===== config.mk =====
export PLATFORM = ihp-sg13g2
export DESIGN_NAME = pipe_ctrl
export DESIGN_NICKNAME = d
export VERILOG_FILES = /design/src/rtl/pipe_ctrl.sv
export SDC_FILE = /design/constraint.sdc
export NUM_CORES = 1
export LEC_CHECK = 0
export ABC_AREA = 1
export BUFFER_PORTS_ARGS = -buffer_cell sg13g2_buf_4
export CAP_MARGIN = 20
export CELL_PAD_IN_SITES_DETAIL_PLACEMENT = 1
export CELL_PAD_IN_SITES_GLOBAL_PLACEMENT = 1
export CORE_MARGIN = 30
export CORE_UTILIZATION = 25
export CTS_BUF_LIST = sg13g2_buf_4 sg13g2_buf_8
export DETAILED_ROUTE_END_ITERATION = 7
export PLACE_DENSITY = 0.75
export SLEW_MARGIN = 10
export SYNTH_ARGS = -nofsm -noshare
export SYNTH_HDL_FRONTEND = slang
export SYNTH_SLANG_ARGS = --single-unit

===== constraint.sdc =====
create_clock -name clk -period 1 [get_ports clk]
set_input_delay 0.05 -clock clk [delete_from_list [all_inputs] [get_ports clk]]
set_output_delay 0.05 -clock clk [all_outputs]
set_load 0.005 [all_outputs]

===== src/rtl/pipe_ctrl.sv =====
// Pipeline hazard/stall/flush controller: per-stage write enables and clears plus PC redirect sequencing.
// Optional MEM2 TLB-instruction refetch redirect is enabled by defining PIPE_CTRL_TLB_REFETCH_EN.
//
// state | meaning
// RUN   | normal issue; stalls resolved by priority, flush events captured here
// DRAIN | redirect pending, waiting for the outstanding fetch to return and be dropped
// REDIR | single cycle in which PF loads redirect_pc
module pipe_ctrl (
  input  logic        clk,
  input  logic        rst,
  input  logic [4:0]  ID_RS,
  input  logic [4:0]  ID_RT,
  input  logic        EX_DMRd,
  input  logic [4:0]  EX_RD,
  input  logic        icache_stall,
  input  logic        dcache_stall,
  input  logic        div_busy,
  input  logic        MEM1_flush_req,
  input  logic [31:0] MEM1_target,
  input  logic        MEM2_TLB_refetch,
  input  logic [31:0] MEM2_PC,
  output logic        PF_IFWr,
  output logic        IF_IDWr,
  output logic        ID_EXWr,
  output logic        EX_MEM1Wr,
  output logic        MEM1_MEM2Wr,
  output logic        MEM2_WBWr,
  output logic        IF_Flush,
  output logic        ID_Flush,
  output logic        EX_Flush,
  output logic        MEM1_Flush,
  output logic        MEM2_Flush,
  output logic        redirect_valid,
  output logic [31:0] redirect_pc,
  output logic        fetch_discard
);

  typedef enum logic [1:0] {
    RUN   = 2'd0,
    DRAIN = 2'd1,
    REDIR = 2'd2
  } state_t;

  state_t      state, state_nx;
  logic [31:0] redirect_pc_nx;
  logic        load_use;
  logic        tlb_evt;
  logic        flush_evt;
  logic [31:0] flush_target;

  assign load_use = EX_DMRd && (EX_RD != 5'd0) && ((EX_RD == ID_RS) || (EX_RD == ID_RT));

`ifdef PIPE_CTRL_TLB_REFETCH_EN
  // Refetch restarts after the TLB instruction; it wins over MEM1 because MEM1 is younger.
  assign tlb_evt      = MEM2_TLB_refetch;
  assign flush_target = tlb_evt ? (MEM2_PC + 32'd4) : MEM1_target;
`else
  logic unused_tlb;
  assign unused_tlb   = ^{MEM2_TLB_refetch, MEM2_PC};
  assign tlb_evt      = 1'b0;
  assign flush_target = MEM1_target;
`endif

  // A flush held off by a dcache stall is simply re-presented once the stall clears.
  assign flush_evt  = !dcache_stall && (MEM1_flush_req || tlb_evt);
  assign MEM2_Flush = 1'b0;

  always_ff @(posedge clk) begin
    if (rst) begin
      state       <= RUN;
      redirect_pc <= 32'd0;
    end else begin
      state       <= state_nx;
      redirect_pc <= redirect_pc_nx;
    end
  end

  always_comb begin
    PF_IFWr        = 1'b1;
    IF_IDWr        = 1'b1;
    ID_EXWr        = 1'b1;
    EX_MEM1Wr      = 1'b1;
    MEM1_MEM2Wr    = 1'b1;
    MEM2_WBWr      = 1'b1;
    IF_Flush       = 1'b0;
    ID_Flush       = 1'b0;
    EX_Flush       = 1'b0;
    MEM1_Flush     = 1'b0;
    redirect_valid = 1'b0;
    fetch_discard  = 1'b0;
    state_nx       = state;
    redirect_pc_nx = redirect_pc;

    case (state)
      RUN: begin
        if (flush_evt) begin
          PF_IFWr        = 1'b0;
          IF_Flush       = 1'b1;
          ID_Flush       = 1'b1;
          EX_Flush       = 1'b1;
          MEM1_Flush     = 1'b1;
          redirect_pc_nx = flush_target;
          state_nx       = icache_stall ? DRAIN : REDIR;
        end else if (dcache_stall) begin
          PF_IFWr     = 1'b0;
          IF_IDWr     = 1'b0;
          ID_EXWr     = 1'b0;
          EX_MEM1Wr   = 1'b0;
          MEM1_MEM2Wr = 1'b0;
          MEM2_WBWr   = 1'b0;
        end else if (div_busy) begin
          PF_IFWr   = 1'b0;
          IF_IDWr   = 1'b0;
          ID_EXWr   = 1'b0;
          EX_MEM1Wr = 1'b0;
          EX_Flush  = 1'b1;
        end else if (load_use) begin
          PF_IFWr  = 1'b0;
          IF_IDWr  = 1'b0;
          ID_Flush = 1'b1;
        end else if (icache_stall) begin
          PF_IFWr  = 1'b0;
          IF_Flush = 1'b1;
        end
      end

      DRAIN: begin
        fetch_discard = 1'b1;
        IF_Flush      = 1'b1;
        PF_IFWr       = 1'b0;
        IF_IDWr       = 1'b0;
        ID_EXWr       = 1'b0;
        EX_MEM1Wr     = 1'b0;
        MEM1_MEM2Wr   = !dcache_stall;
        MEM2_WBWr     = !dcache_stall;
        if (!icache_stall) state_nx = REDIR;
      end

      REDIR: begin
        redirect_valid = 1'b1;
        IF_Flush       = 1'b1;
        state_nx       = RUN;
      end

      default: state_nx = RUN;
    endcase
  end

endmodule


Word level (Yosys, flattened, before mapping)
Index checks and enable logic that the tools add are counted.

Register bits after elaboration: 34. Bits in latches: 0. RAM bits: 0. Memory bits (read-only): 0. Input bits: 87. Logic and storage cells: 59. Memories: 0.

Add/sub/neg operators: 0. Multiply operators: 0. Div/mod/pow operators: 0. Order comparisons: 0. Eq/ne operators: 6. Shift operators: 0. Multiplexer cells: 41. Bitwise operators: 0. Reductions and logical operators: 10.

Operators by type and width (count): 2-to-1 mux 1 bit (32); == test 5 bit (2); case mux 1 bit (2 select lines) (5); 2-to-1 mux 2 bit (3); nonzero test 5 bit (1); != test 2 bit, second input constant (2); case mux 2 bit (2 select lines) (1); AND reduction 2 bit (2); logical AND 1 bit (3); == test 2 x 1 -> 1 bit, second input constant (1); == test 2 bit, second input constant (1); logical NOT 2 bit (1); OR reduction 2 bit (1); logical NOT 1 bit (1); logical OR 1 bit (1).

Depth between registers and ports, before layout
Gate-level depths: netlist of the first run.

Depth in word-level cells: 8. Mapped depth: 8. Gate-level depth less buffers: 8.

Least setup slack after synthesis of the first run
OpenSTA, ideal clock, no wires.

Path kind: register to register. Start: reg state[1]. End: reg redirect_pc[10]. Setup time: 124 ps. Arrival: 725 ps. Required time: 876 ps. Setup slack: 151 ps. Cell stages (with the launch flop): 8. Buffers on the path: 2. Cells stage by stage: dfrbpq_1 > nor2_2 > nand2b_2 > nor2_2 > buf_4 > buf_8 > o21ai_1 > a21oi_1.

Word-level cells in the longest chain between the ends: 2.

Ends and longest elaborated chain: start, declared (RTL line 44) `state_t state, state_nx;`; start signal, assigned (RTL line 73) `state <= state_nx;`; logical NOT 2 bit (RTL line 94) `case (state)`; AND reduction 2 bit (no source line); end signal, assigned (RTL line 74) `redirect_pc <= redirect_pc_nx;`; end, declared (RTL line 34) `output logic [31:0] redirect_pc,`.

Every way passes these cells. A chain may end at the register's enable or synchronous reset.

Final worst setup path of the first run
Start: reg state[1]. End: out ID_Flush.

Word-level cells in the longest chain between the ends: 2.

Ends and longest elaborated chain: logical NOT 2 bit (RTL line 94); 2-to-1 mux 1 bit (RTL line 94); end, declared (RTL line 29) `output logic ID_Flush,`.

Every way passes these cells.

==> results of run 1 <==
[layout make-up]
| cell class | instances | area share |
|---|---|---|
| Inverter | 43 | 0.0391 |
| Timing Repair Buffer | 174 | 0.451 |
| Sequential cell | 34 | 0.270 |
| Clock buffer | 9 | 0.0211 |
| Multi-Input combinational cell | 112 | 0.172 |
| Tie cell | 35 | 0.0411 |
| Clock inverter | 6 | 0.00529 |
[registers in the layout, summed over array words and instances (netlist names)]
name         cells
redirect_pc     32
state            2
[cell families (layout without fill, tap and decap cells)]
family,after synthesis,count (layout),synth area share
XOR/XNOR,10,10,0.0471
AO/OA/AOI/OAI,69,69,0.203
buffers and inverters,56,232,0.117
other,2,35,0.00471
flip-flops,34,34,0.541
AND/OR/NAND/NOR,33,33,0.0872
[layer usage]
| metal | track usage | wire length [um] | vias up |
|---|---|---|---|
| Metal3 | 0.0812 | 4750 | 16 |
| Metal4 | 0 | 68 | 2 |
| Metal1 | - | - | 1049 |
| Metal5 | 0 | 7 | - |
| Metal2 | 0.119 | 5830 | 813 |
[timing repair]
action | in CTS | in global routing
resized for setup | 28 | 17
setup buffers | 14 | 8
pin swaps | 3 | 7
hold endpoints to repair | 34 | 0
endpoints found under the setup margin | 10 | 38
hold buffers | 34 | 0
[worst max-delay path, delay by kind of cell (launching register included)]
kind,cells,cell delay (ns)
buffers and inverters,4,0.35
flip-flops,1,0.19
AND/OR/NAND/NOR,3,0.20
AO/OA/AOI/OAI,1,0.05
[metrics by stage]
stage | std cells | utilization | cell area (um^2) | hold slack, ns
floorplan | 237 | - | 3320 | 0.110
global route | 413 | 0.510 | 6180 | 0.314
CTS | 407 | 0.487 | 5890 | 0.226
finish | 413 | 0.510 | 6180 | 0.310
global placement | 343 | 0.404 | 4880 | 0.195
detailed placement | 344 | 0.404 | 4890 | 0.197
[report_power, final]
group | internal, mW | total [mW] | switching, mW
Sequential | 1.95 | 1.99 | 0.0352
Combinational | 0.489 | 0.749 | 0.260
Clock | 0.347 | 0.678 | 0.331
[cells in the final DEF, fill, tap and decap left out, types with 3 or more instances in the layout]
cell type	Yosys	final
buf_8	1	5
a21oi_1	35	34
dfrbpq_1	34	33
buf_2	5	7
buf_16	0	11
dlygate4sd3_1	0	34
nor2_2	2	6
inv_1	43	45
inv_2	0	4
nor2_1	11	7
buf_4	1	106
o21ai_1	34	34
tiehi	1	34
nand2_1	13	12
xor2_1	3	3
xnor2_1	7	7
nand3_1	3	3
buf_1	6	20
[Yosys cell counts (all sizes together)]
cell type  instances  area [um^2]
a21oi             35          318
buf               13          127
dfrbpq            34         1670
inv               43          234
nand2             13         94.3
nand2b             1         14.5
nand3              3         27.2
nor2              13          102
nor3               1         9.07
nor4               2         21.8
o21ai             34          308
tiehi              1         7.26
tielo              1         7.26
xnor2              7          102
xor2               3         43.5
[path summary, 6_finish.rpt]
path,startpoint,end,cells past startpoint
worst max-delay path,state[1]$_SDFFE_PP0P_,ID_Flush,8
worst min-delay path,MEM1_flush_req,redirect_pc[12]$_SDFFE_PP0P_,6
worst max register to register,state[1]$_SDFFE_PP0P_,redirect_pc[3]$_SDFFE_PP0P_,10
worst min register to register,redirect_pc[28]$_SDFFE_PP0P_,redirect_pc[28]$_SDFFE_PP0P_,2
==> flow_summary.toml, run 1 <==
[placement]
gp_congestion = 0.572
hpwl_mm = 8.02
dp_slack_ns = -0.135
io_buffers = 97

[synthesis]
ys_seq_elements = 34
synth_cell_type_count = 19
synth_cells = 204
yosysWarnings = 1
syn_avg_cell_area_um2 = 15.1
syn_area_um2 = 3080
synth-seq-area-share = 0.541

[die]
fp.dieW_um = 171
num_tap_cells = 0
std_cell_rows = 29
die_y_um = 171
dieArea_um2 = 29200
pin_count = 132
core-area_um2 = 12100
initial_core_util = 0.255

[timing]
fmax_ghz = 0.942
period_share = 1.06
grt_setup_unrepaired = "yes"
worst_slew_pin_slew_ns = 0.199
min_period_ns = 1.06
final_hold_viol_count = 0
fin_setup_tns_ns = -0.892
finClkSkew_ns = 0.00253
setup_viol = 27
slew_headroom = 0.921
setup_ws_ns = -0.0614
drv_fanout = 0
drv_slew = 0

[routing]
detail_route.drc_violations = 0
drt-initial-drc-count = 66
routed_wl_mm = 10.6
firstDrtPassIters = 4
wl_per_cell_um = 25.8
ant_nets = 0
num_vias = 1880
vias_per_cell = 4.55

[run]
maxCapViolations = 0

[clocking]
clock_latency_ns = 0.22
clk_pin_slew_ns = 0.04
cts_tree = "done"
numCtsBuffers = 9
htreeDepth = 3
ctsRootBufferMaster = "buf_4"
clock_path_buffers = 2
clkSinkCount = 34

[power]
vdd_drop_max_uv = 4920
totalPowerFinal_mw = 3.41
power_density_nw_per_um2 = 553
p_leak_nw = 397

[setup_path]
crit_path_max_incr_delay_ns = 0.19
endpoint_kind = "output pin"
crit_slowest_cell = "dfrbpq_1"
crit_fanout = 2
required_ns = 0.95
ff2ff_setup_slack_ns = -0.06
crit_type = "reg -> out"
crit_chain = "nor2_2, buf_2, nand2b_2, nor2_2, buf_2, inv_2, o21ai_1, buf_4"
critPathLaunchType = "flop"
cp.arrival_ns = 1.01

[min_path]
hold_class = "in -> reg"

[outcome]
status = "finished with violations"
violations = "negative setup slack"

[layout]
fin_nets = 496
multi_input_area_um2 = 1060
drive_above_1_share = 0.346
fillers = 821
layout-area-overhead-vs-synth_pct = 101
regArea_um2 = 1670
diodes = 0

[global_routing]
grt_max_degree = 9
antenna_found_initial = 0
grt_overflow_total = 0
grt_use_total = 0.0491
grt_pass1_vias = 2102
grt_pass1_wl_mm = 15.2
Note: power is estimated with default switching activity, not from simulation.
==> run 2: changes to the inputs <==
--- a/config.mk
+++ b/config.mk
@@ -13,8 +13,11 @@
 export CORE_MARGIN = 30
 export CORE_UTILIZATION = 25
 export CTS_BUF_LIST = sg13g2_buf_4 sg13g2_buf_8
+export CTS_CLUSTER_DIAMETER = 50
+export CTS_CLUSTER_SIZE = 6
 export DETAILED_ROUTE_END_ITERATION = 7
 export PLACE_DENSITY = 0.75
+export SKIP_LAST_GASP = 1
 export SLEW_MARGIN = 10
 export SYNTH_ARGS = -nofsm -noshare
 export SYNTH_HDL_FRONTEND = slang
==> run 2 against run 1 <==
Net effect:
- the flow still finishes with violations (negative setup slack)
- utilization up 0.60 points
- via count down 0.11%
- clock skew up 0.0019 ns
- die area unchanged
- worst hold slack worse by 0.016 ns
- register-to-register slack better by 0.06 ns
- highest routed layer is now Metal4
==> flow_summary.toml, run 2 (synthesis results as in run 1) <==
[layout]
final_cells = 416
layout-area-overhead-vs-synth_pct = 103
fin_nets = 499
largest_register_ffs = 32
reg.largest.list = "redirect_pc x32, state x2"
fillers = 818
drive_above_1_share = 0.339
final_common_cell = "buf_4"
diodes = 0
regMostFlops = "redirect_pc"
final_cell_mix = "buf_4, inv_1, a21oi_1"

[setup_path]
cp.arrival_ns = 0.99
worst-r2r-cell-count = 9
crit_buf_inv = 4
critPathTopFamily = "simple AND/OR/NAND/NOR gates"
reg2reg_from = "state[1]$_SDFFE_PP0P_"
crit_type = "reg -> out"
ff2ff_setup_slack_ns = 0
critPathLaunchType = "flop"
crit_slowest_cell = "dfrbpq_1"
required_ns = 0.95
cpMostUsedCell = "nor2_2"
crit_chain = "nor2_2, buf_2, inv_2, nor2_2, inv_2, nor2_2, nand3_1, nand2_1, buf_4"
reg2reg_to = "redirect_pc[11]$_SDFFE_PP0P_"
crit_path_max_incr_delay_ns = 0.19
endpoint_kind = "output pin"
crit_fanout = 3

[routing]
vias_per_cell = 4.51
wl_per_cell_um = 25.3
routed_wl_mm = 10.5
firstDrtPassIters = 4
drt-initial-drc-count = 52
ant_nets = 0
detail_route.drc_violations = 0
num_vias = 1878

[min_path]
hold_class = "in -> reg"
hold_depth = 6
hold_path_end = "redirect_pc[13]$_SDFFE_PP0P_"
min_from = "MEM1_flush_req"

[die]
initial_core_util = 0.255
dieArea_um2 = 29200
std_cell_rows = 29
core-area_um2 = 12100
num_tap_cells = 0
pin_count = 132
die_y_um = 171
fp.dieW_um = 171

[timing]
setup_viol = 5
drv_fanout = 0
holdWs_ns = 0.293
setup_ws_ns = -0.0410
period_share = 1.04
slew_headroom = 0.918
finClkSkew_ns = 0.00443
fin_setup_tns_ns = -0.0991
fmax_ghz = 0.961
min_period_ns = 1.04
final_hold_viol_count = 0
grt_setup_unrepaired = "yes"
worst_slew_pin_slew_ns = 0.206
drv_slew = 0

[global_routing]
grt_pass1_wl_mm = 15.3
grt_max_degree = 9
grt_overflow_total = 0
antenna_found_initial = 0
grt_use_total = 0.0492
grt_pass1_vias = 2100

[outcome]
status = "finished with violations"
violations = "negative setup slack"

[run]
maxCapViolations = 0

[power]
vdd_drop_max_uv = 9430
totalPowerFinal_mw = 3.44
p_leak_nw = 394
power_density_nw_per_um2 = 550

[clocking]
numCtsBuffers = 9
htreeDepth = 3
ctsRootBufferMaster = "buf_4"
clk_pin_slew_ns = 0.04
clock_path_buffers = 2
clkSinkCount = 34
cts_tree = "done"
clock_latency_ns = 0.22

[placement]
gp_congestion = 0.572
io_buffers = 97
dp_slack_ns = -0.135
hpwl_mm = 8.02
dp.cells = 344
## run 2: changes by cell type in the layout (fill, tap and decap cells not counted), sizes merged
cell | before | now
buf | 149 | 152
## run 2: repair_timing
action	4_1_cts	5_1_grt
setup buffers	14	12
endpoints found under the hold margin	34	0
pin swaps	3	8
setup endpoints to repair	10	38
hold buffers	34	0
gates resized for setup	14	36
## run 2: how the worst max path moves through the flow
stage                              endpoint             startpoint  cells past startpoint
2_1_floorplan  redirect_pc[10]$_SDFFE_PP0P_  state[1]$_SDFFE_PP0P_                      7
3_3_place_gp   redirect_pc[17]$_SDFFE_PP0P_  state[0]$_SDFFE_PP0P_                      7
5_1_grt                             PF_IFWr  state[1]$_SDFFE_PP0P_                      9
4_1_cts                            ID_Flush  state[0]$_SDFFE_PP0P_                      7
3_5_place_dp   redirect_pc[31]$_SDFFE_PP0P_  state[0]$_SDFFE_PP0P_                      8
6_report                            PF_IFWr  state[1]$_SDFFE_PP0P_                      9
## run 2: where the power goes
| group | switching [mW] | total, mW | internal [mW] |
|---|---|---|---|
| Sequential | 0.0346 | 1.99 | 1.95 |
| Clock | 0.336 | 0.684 | 0.347 |
| Combinational | 0.259 | 0.765 | 0.505 |
| Total | 0.630 | 3.44 | 2.80 |
## run 2: final cells by class
cell class | instances | area, um^2 | area share
tie cells | 35 | 254 | 0.0406
clock inverters | 6 | 32.7 | 0.00522
repair buffers | 177 | 2870 | 0.460
multi-input cells | 112 | 1050 | 0.169
clock buffers | 9 | 131 | 0.0209
flip-flops and latches | 34 | 1670 | 0.267
inverters | 43 | 240 | 0.0383
## run 2: through the flow
stage,util,area (um^2)
floorplan,-,3320
global placement,0.404,4880
detailed placement,0.404,4890
CTS,0.478,5790
global route,0.516,6250
finish,0.516,6250
## run 2: metal layers
metal / track usage / up-vias / wire length, um
Metal1: - / 1055 / -
Metal4: 0 / 0 / 119
Metal5: 0 / - / 0
Metal2: 0.120 / 811 / 5660
Metal3: 0.0807 / 12 / 4750
## run 2: worst register-to-register path: stages (launching register included)
cell and delay (ns):
dfrbpq_1 0.19, nor2_2 0.09, nand2b_2 0.07, nor2_2 0.08
buf_8 0.10, buf_8 0.08, buf_16 0.07, buf_16 0.07
o21ai_1 0.06, a21oi_1 0.07
==> run 3: changes to the inputs <==
--- a/config.mk
+++ b/config.mk
@@ -11,12 +11,12 @@
 export CELL_PAD_IN_SITES_DETAIL_PLACEMENT = 1
 export CELL_PAD_IN_SITES_GLOBAL_PLACEMENT = 1
 export CORE_MARGIN = 30
-export CORE_UTILIZATION = 25
+export CORE_UTILIZATION = 31
 export CTS_BUF_LIST = sg13g2_buf_4 sg13g2_buf_8
 export CTS_CLUSTER_DIAMETER = 50
 export CTS_CLUSTER_SIZE = 6
 export DETAILED_ROUTE_END_ITERATION = 7
-export PLACE_DENSITY = 0.75
+export PLACE_DENSITY = 0.89
 export SKIP_LAST_GASP = 1
 export SLEW_MARGIN = 10
 export SYNTH_ARGS = -nofsm -noshare
==> run 3 against run 2 <==
Net effect:
- the run still ends with negative setup slack unresolved
- count of clock-buffer cells in the layout stayed put
- final cell count is 2.6% lower
- non-clock buffer count is 11 lower
- highest routed layer unchanged
==> flow_summary.toml, run 3 (synthesis results as in run 1) <==
[routing]
firstDrtPassIters = 4
vias_per_cell = 4.68
detail_route.drc_violations = 0
drt-initial-drc-count = 147
ant_nets = 0
routed_wl_mm = 11.0
num_vias = 1896
wl_per_cell_um = 27.0

[global_routing]
grt_use_total = 0.0578
antenna_found_initial = 0
grt_overflow_total = 0
grt_max_degree = 9
grt_pass1_vias = 2054
grt_pass1_wl_mm = 15.9

[timing]
setup_viol = 20
grt_setup_unrepaired = "yes"
setup_ws_ns = -0.0389
drv_fanout = 0
finClkSkew_ns = 0.00327
period_share = 1.04
min_period_ns = 1.04
final_hold_viol_count = 0
worst_slew_pin_slew_ns = 0.179
drv_slew = 0
slew_headroom = 0.929
fmax_ghz = 0.963

[setup_path]
crit_chain = "nor2_2, nand2b_2, nor2_2, buf_8, buf_8, inv_4, o21ai_1, buf_4"
crit_fanout = 3
ff2ff_setup_slack_ns = -0.04
reg2reg_to = "redirect_pc[10]$_SDFFE_PP0P_"
crit_type = "reg -> out"
critPathTopFamily = "buffers and inverters"
cp.depth = 8
endpoint_kind = "output pin"
crit_buf_inv = 4
endpoint = "ID_Flush"
critPathLaunchType = "flop"
crit_slowest_cell = "dfrbpq_2"
required_ns = 0.95
critical_path.startpoint = "state[1]$_SDFFE_PP0P_"
cp.arrival_ns = 0.99
worst-r2r-cell-count = 9
reg2reg_from = "state[1]$_SDFFE_PP0P_"
crit_path_max_incr_delay_ns = 0.19

[clocking]
numCtsBuffers = 9
clock_latency_ns = 0.22
cts_tree = "done"
htreeDepth = 3
clk_pin_slew_ns = 0.04
clock_path_buffers = 2
clkSinkCount = 34
ctsRootBufferMaster = "buf_4"

[layout]
final_cells = 405
regMostFlops = "redirect_pc"
layout-area-overhead-vs-synth_pct = 88.1
diodes = 0
reg.largest.list = "redirect_pc x32, state x2"
fin_nets = 488
final_cell_mix = "buf_4, inv_1, o21ai_1, tiehi, a21oi_1"
largest_register_ffs = 32
drive_above_1_share = 0.343
final_area_um2 = 5800
final_common_cell = "buf_4"

[die]
die_y_um = 160
std_cell_rows = 26
num_tap_cells = 0
dieArea_um2 = 25500
initial_core_util = 0.315
fp.dieW_um = 160
core-area_um2 = 9770
pin_count = 132

[run]
maxCapViolations = 0

[power]
p_leak_nw = 261
power_density_nw_per_um2 = 575
vdd_drop_max_uv = 5340

[outcome]
status = "finished with violations"
violations = "negative setup slack"

[min_path]
min_from = "MEM1_target[31]"
hold_class = "in -> reg"

[placement]
gp_congestion = 0.566
dp.cells = 342
dpl_cell_area_um2 = 4830
hpwl_mm = 8.54
io_buffers = 97
run 3: cell types whose count changed in the layout (fill, tap and decap cells not counted), sizes merged:
| cell | previous run | this run |
|---|---|---|
| buf | 152 | 144 |
| dlygate4sd3 | 34 | 31 |
run 3: repair_timing:
item                                    CTS  global route
setup buffers                            13             6
hold endpoints to repair                 30             1
endpoints found under the setup margin   11            38
hold buffers                             30             1
resized for setup                        19            16
pin swaps                                 2             3
run 3: worst reg2reg max path: stages (launching register included):
cell	delay, ns
dfrbpq_2	0.19
nor2_2	0.08
nand2b_2	0.06
nor2_2	0.09
buf_8	0.10
buf_1	0.08
buf_8	0.09
buf_8	0.07
o21ai_1	0.07
a21oi_1	0.07
run 3: report_power, final:
part | switching, mW | internal, mW | total, mW
sequential | 0.0379 | 1.95 | 1.99
clock | 0.321 | 0.347 | 0.668
combinational | 0.257 | 0.416 | 0.673
total | 0.616 | 2.72 | 3.33
run 3: stage by stage:
step	util	setup TNS, ns	total power, mW	setup WS [ns]	hold WS, ns
floorplan	-	0	2.17	0.151	0.110
detailed placement	0.495	-0.0697	2.53	-0.0163	0.201
global route	0.593	-2.95	3.48	-0.146	-0.00539
global placement	0.495	0	2.51	0.000892	0.201
CTS	0.579	-0.478	3.33	-0.0678	0.000539
finish	0.593	-0.336	3.33	-0.0389	0.0101
run 3: layout make-up:
type | count | area [um^2]
fillers | 672 | 3970
multi-input cells | 112 | 1070
clock buffers | 9 | 131
flip-flops and latches | 34 | 1670
clock inverters | 6 | 32.7
tie cells | 35 | 254
inverters | 43 | 243
repair buffers | 166 | 2400
run 3: worst min-delay path by stage:
| stage | cells past startpoint | slack [ns] | end |
|---|---|---|---|
| floorplan | 1 | 0.11 | state[0]$_SDFFE_PP0P_ |
| global placement | 2 | 0.20 | state[1]$_SDFFE_PP0P_ |
| detailed placement | 2 | 0.20 | state[1]$_SDFFE_PP0P_ |
| CTS | 3 | 0.0005 | redirect_pc[26]$_SDFFE_PP0P_ |
| global route | 3 | -0.005 | redirect_pc[31]$_SDFFE_PP0P_ |
| finish | 3 | 0.01 | redirect_pc[31]$_SDFFE_PP0P_ |
run 3: layer usage:
layer	global-route usage	routed length, um	up-vias
Metal1	-	-	1036
Metal2	0.165	6650	837
Metal3	0.0769	4170	23
Metal4	0	133	0
Metal5	0	0	-
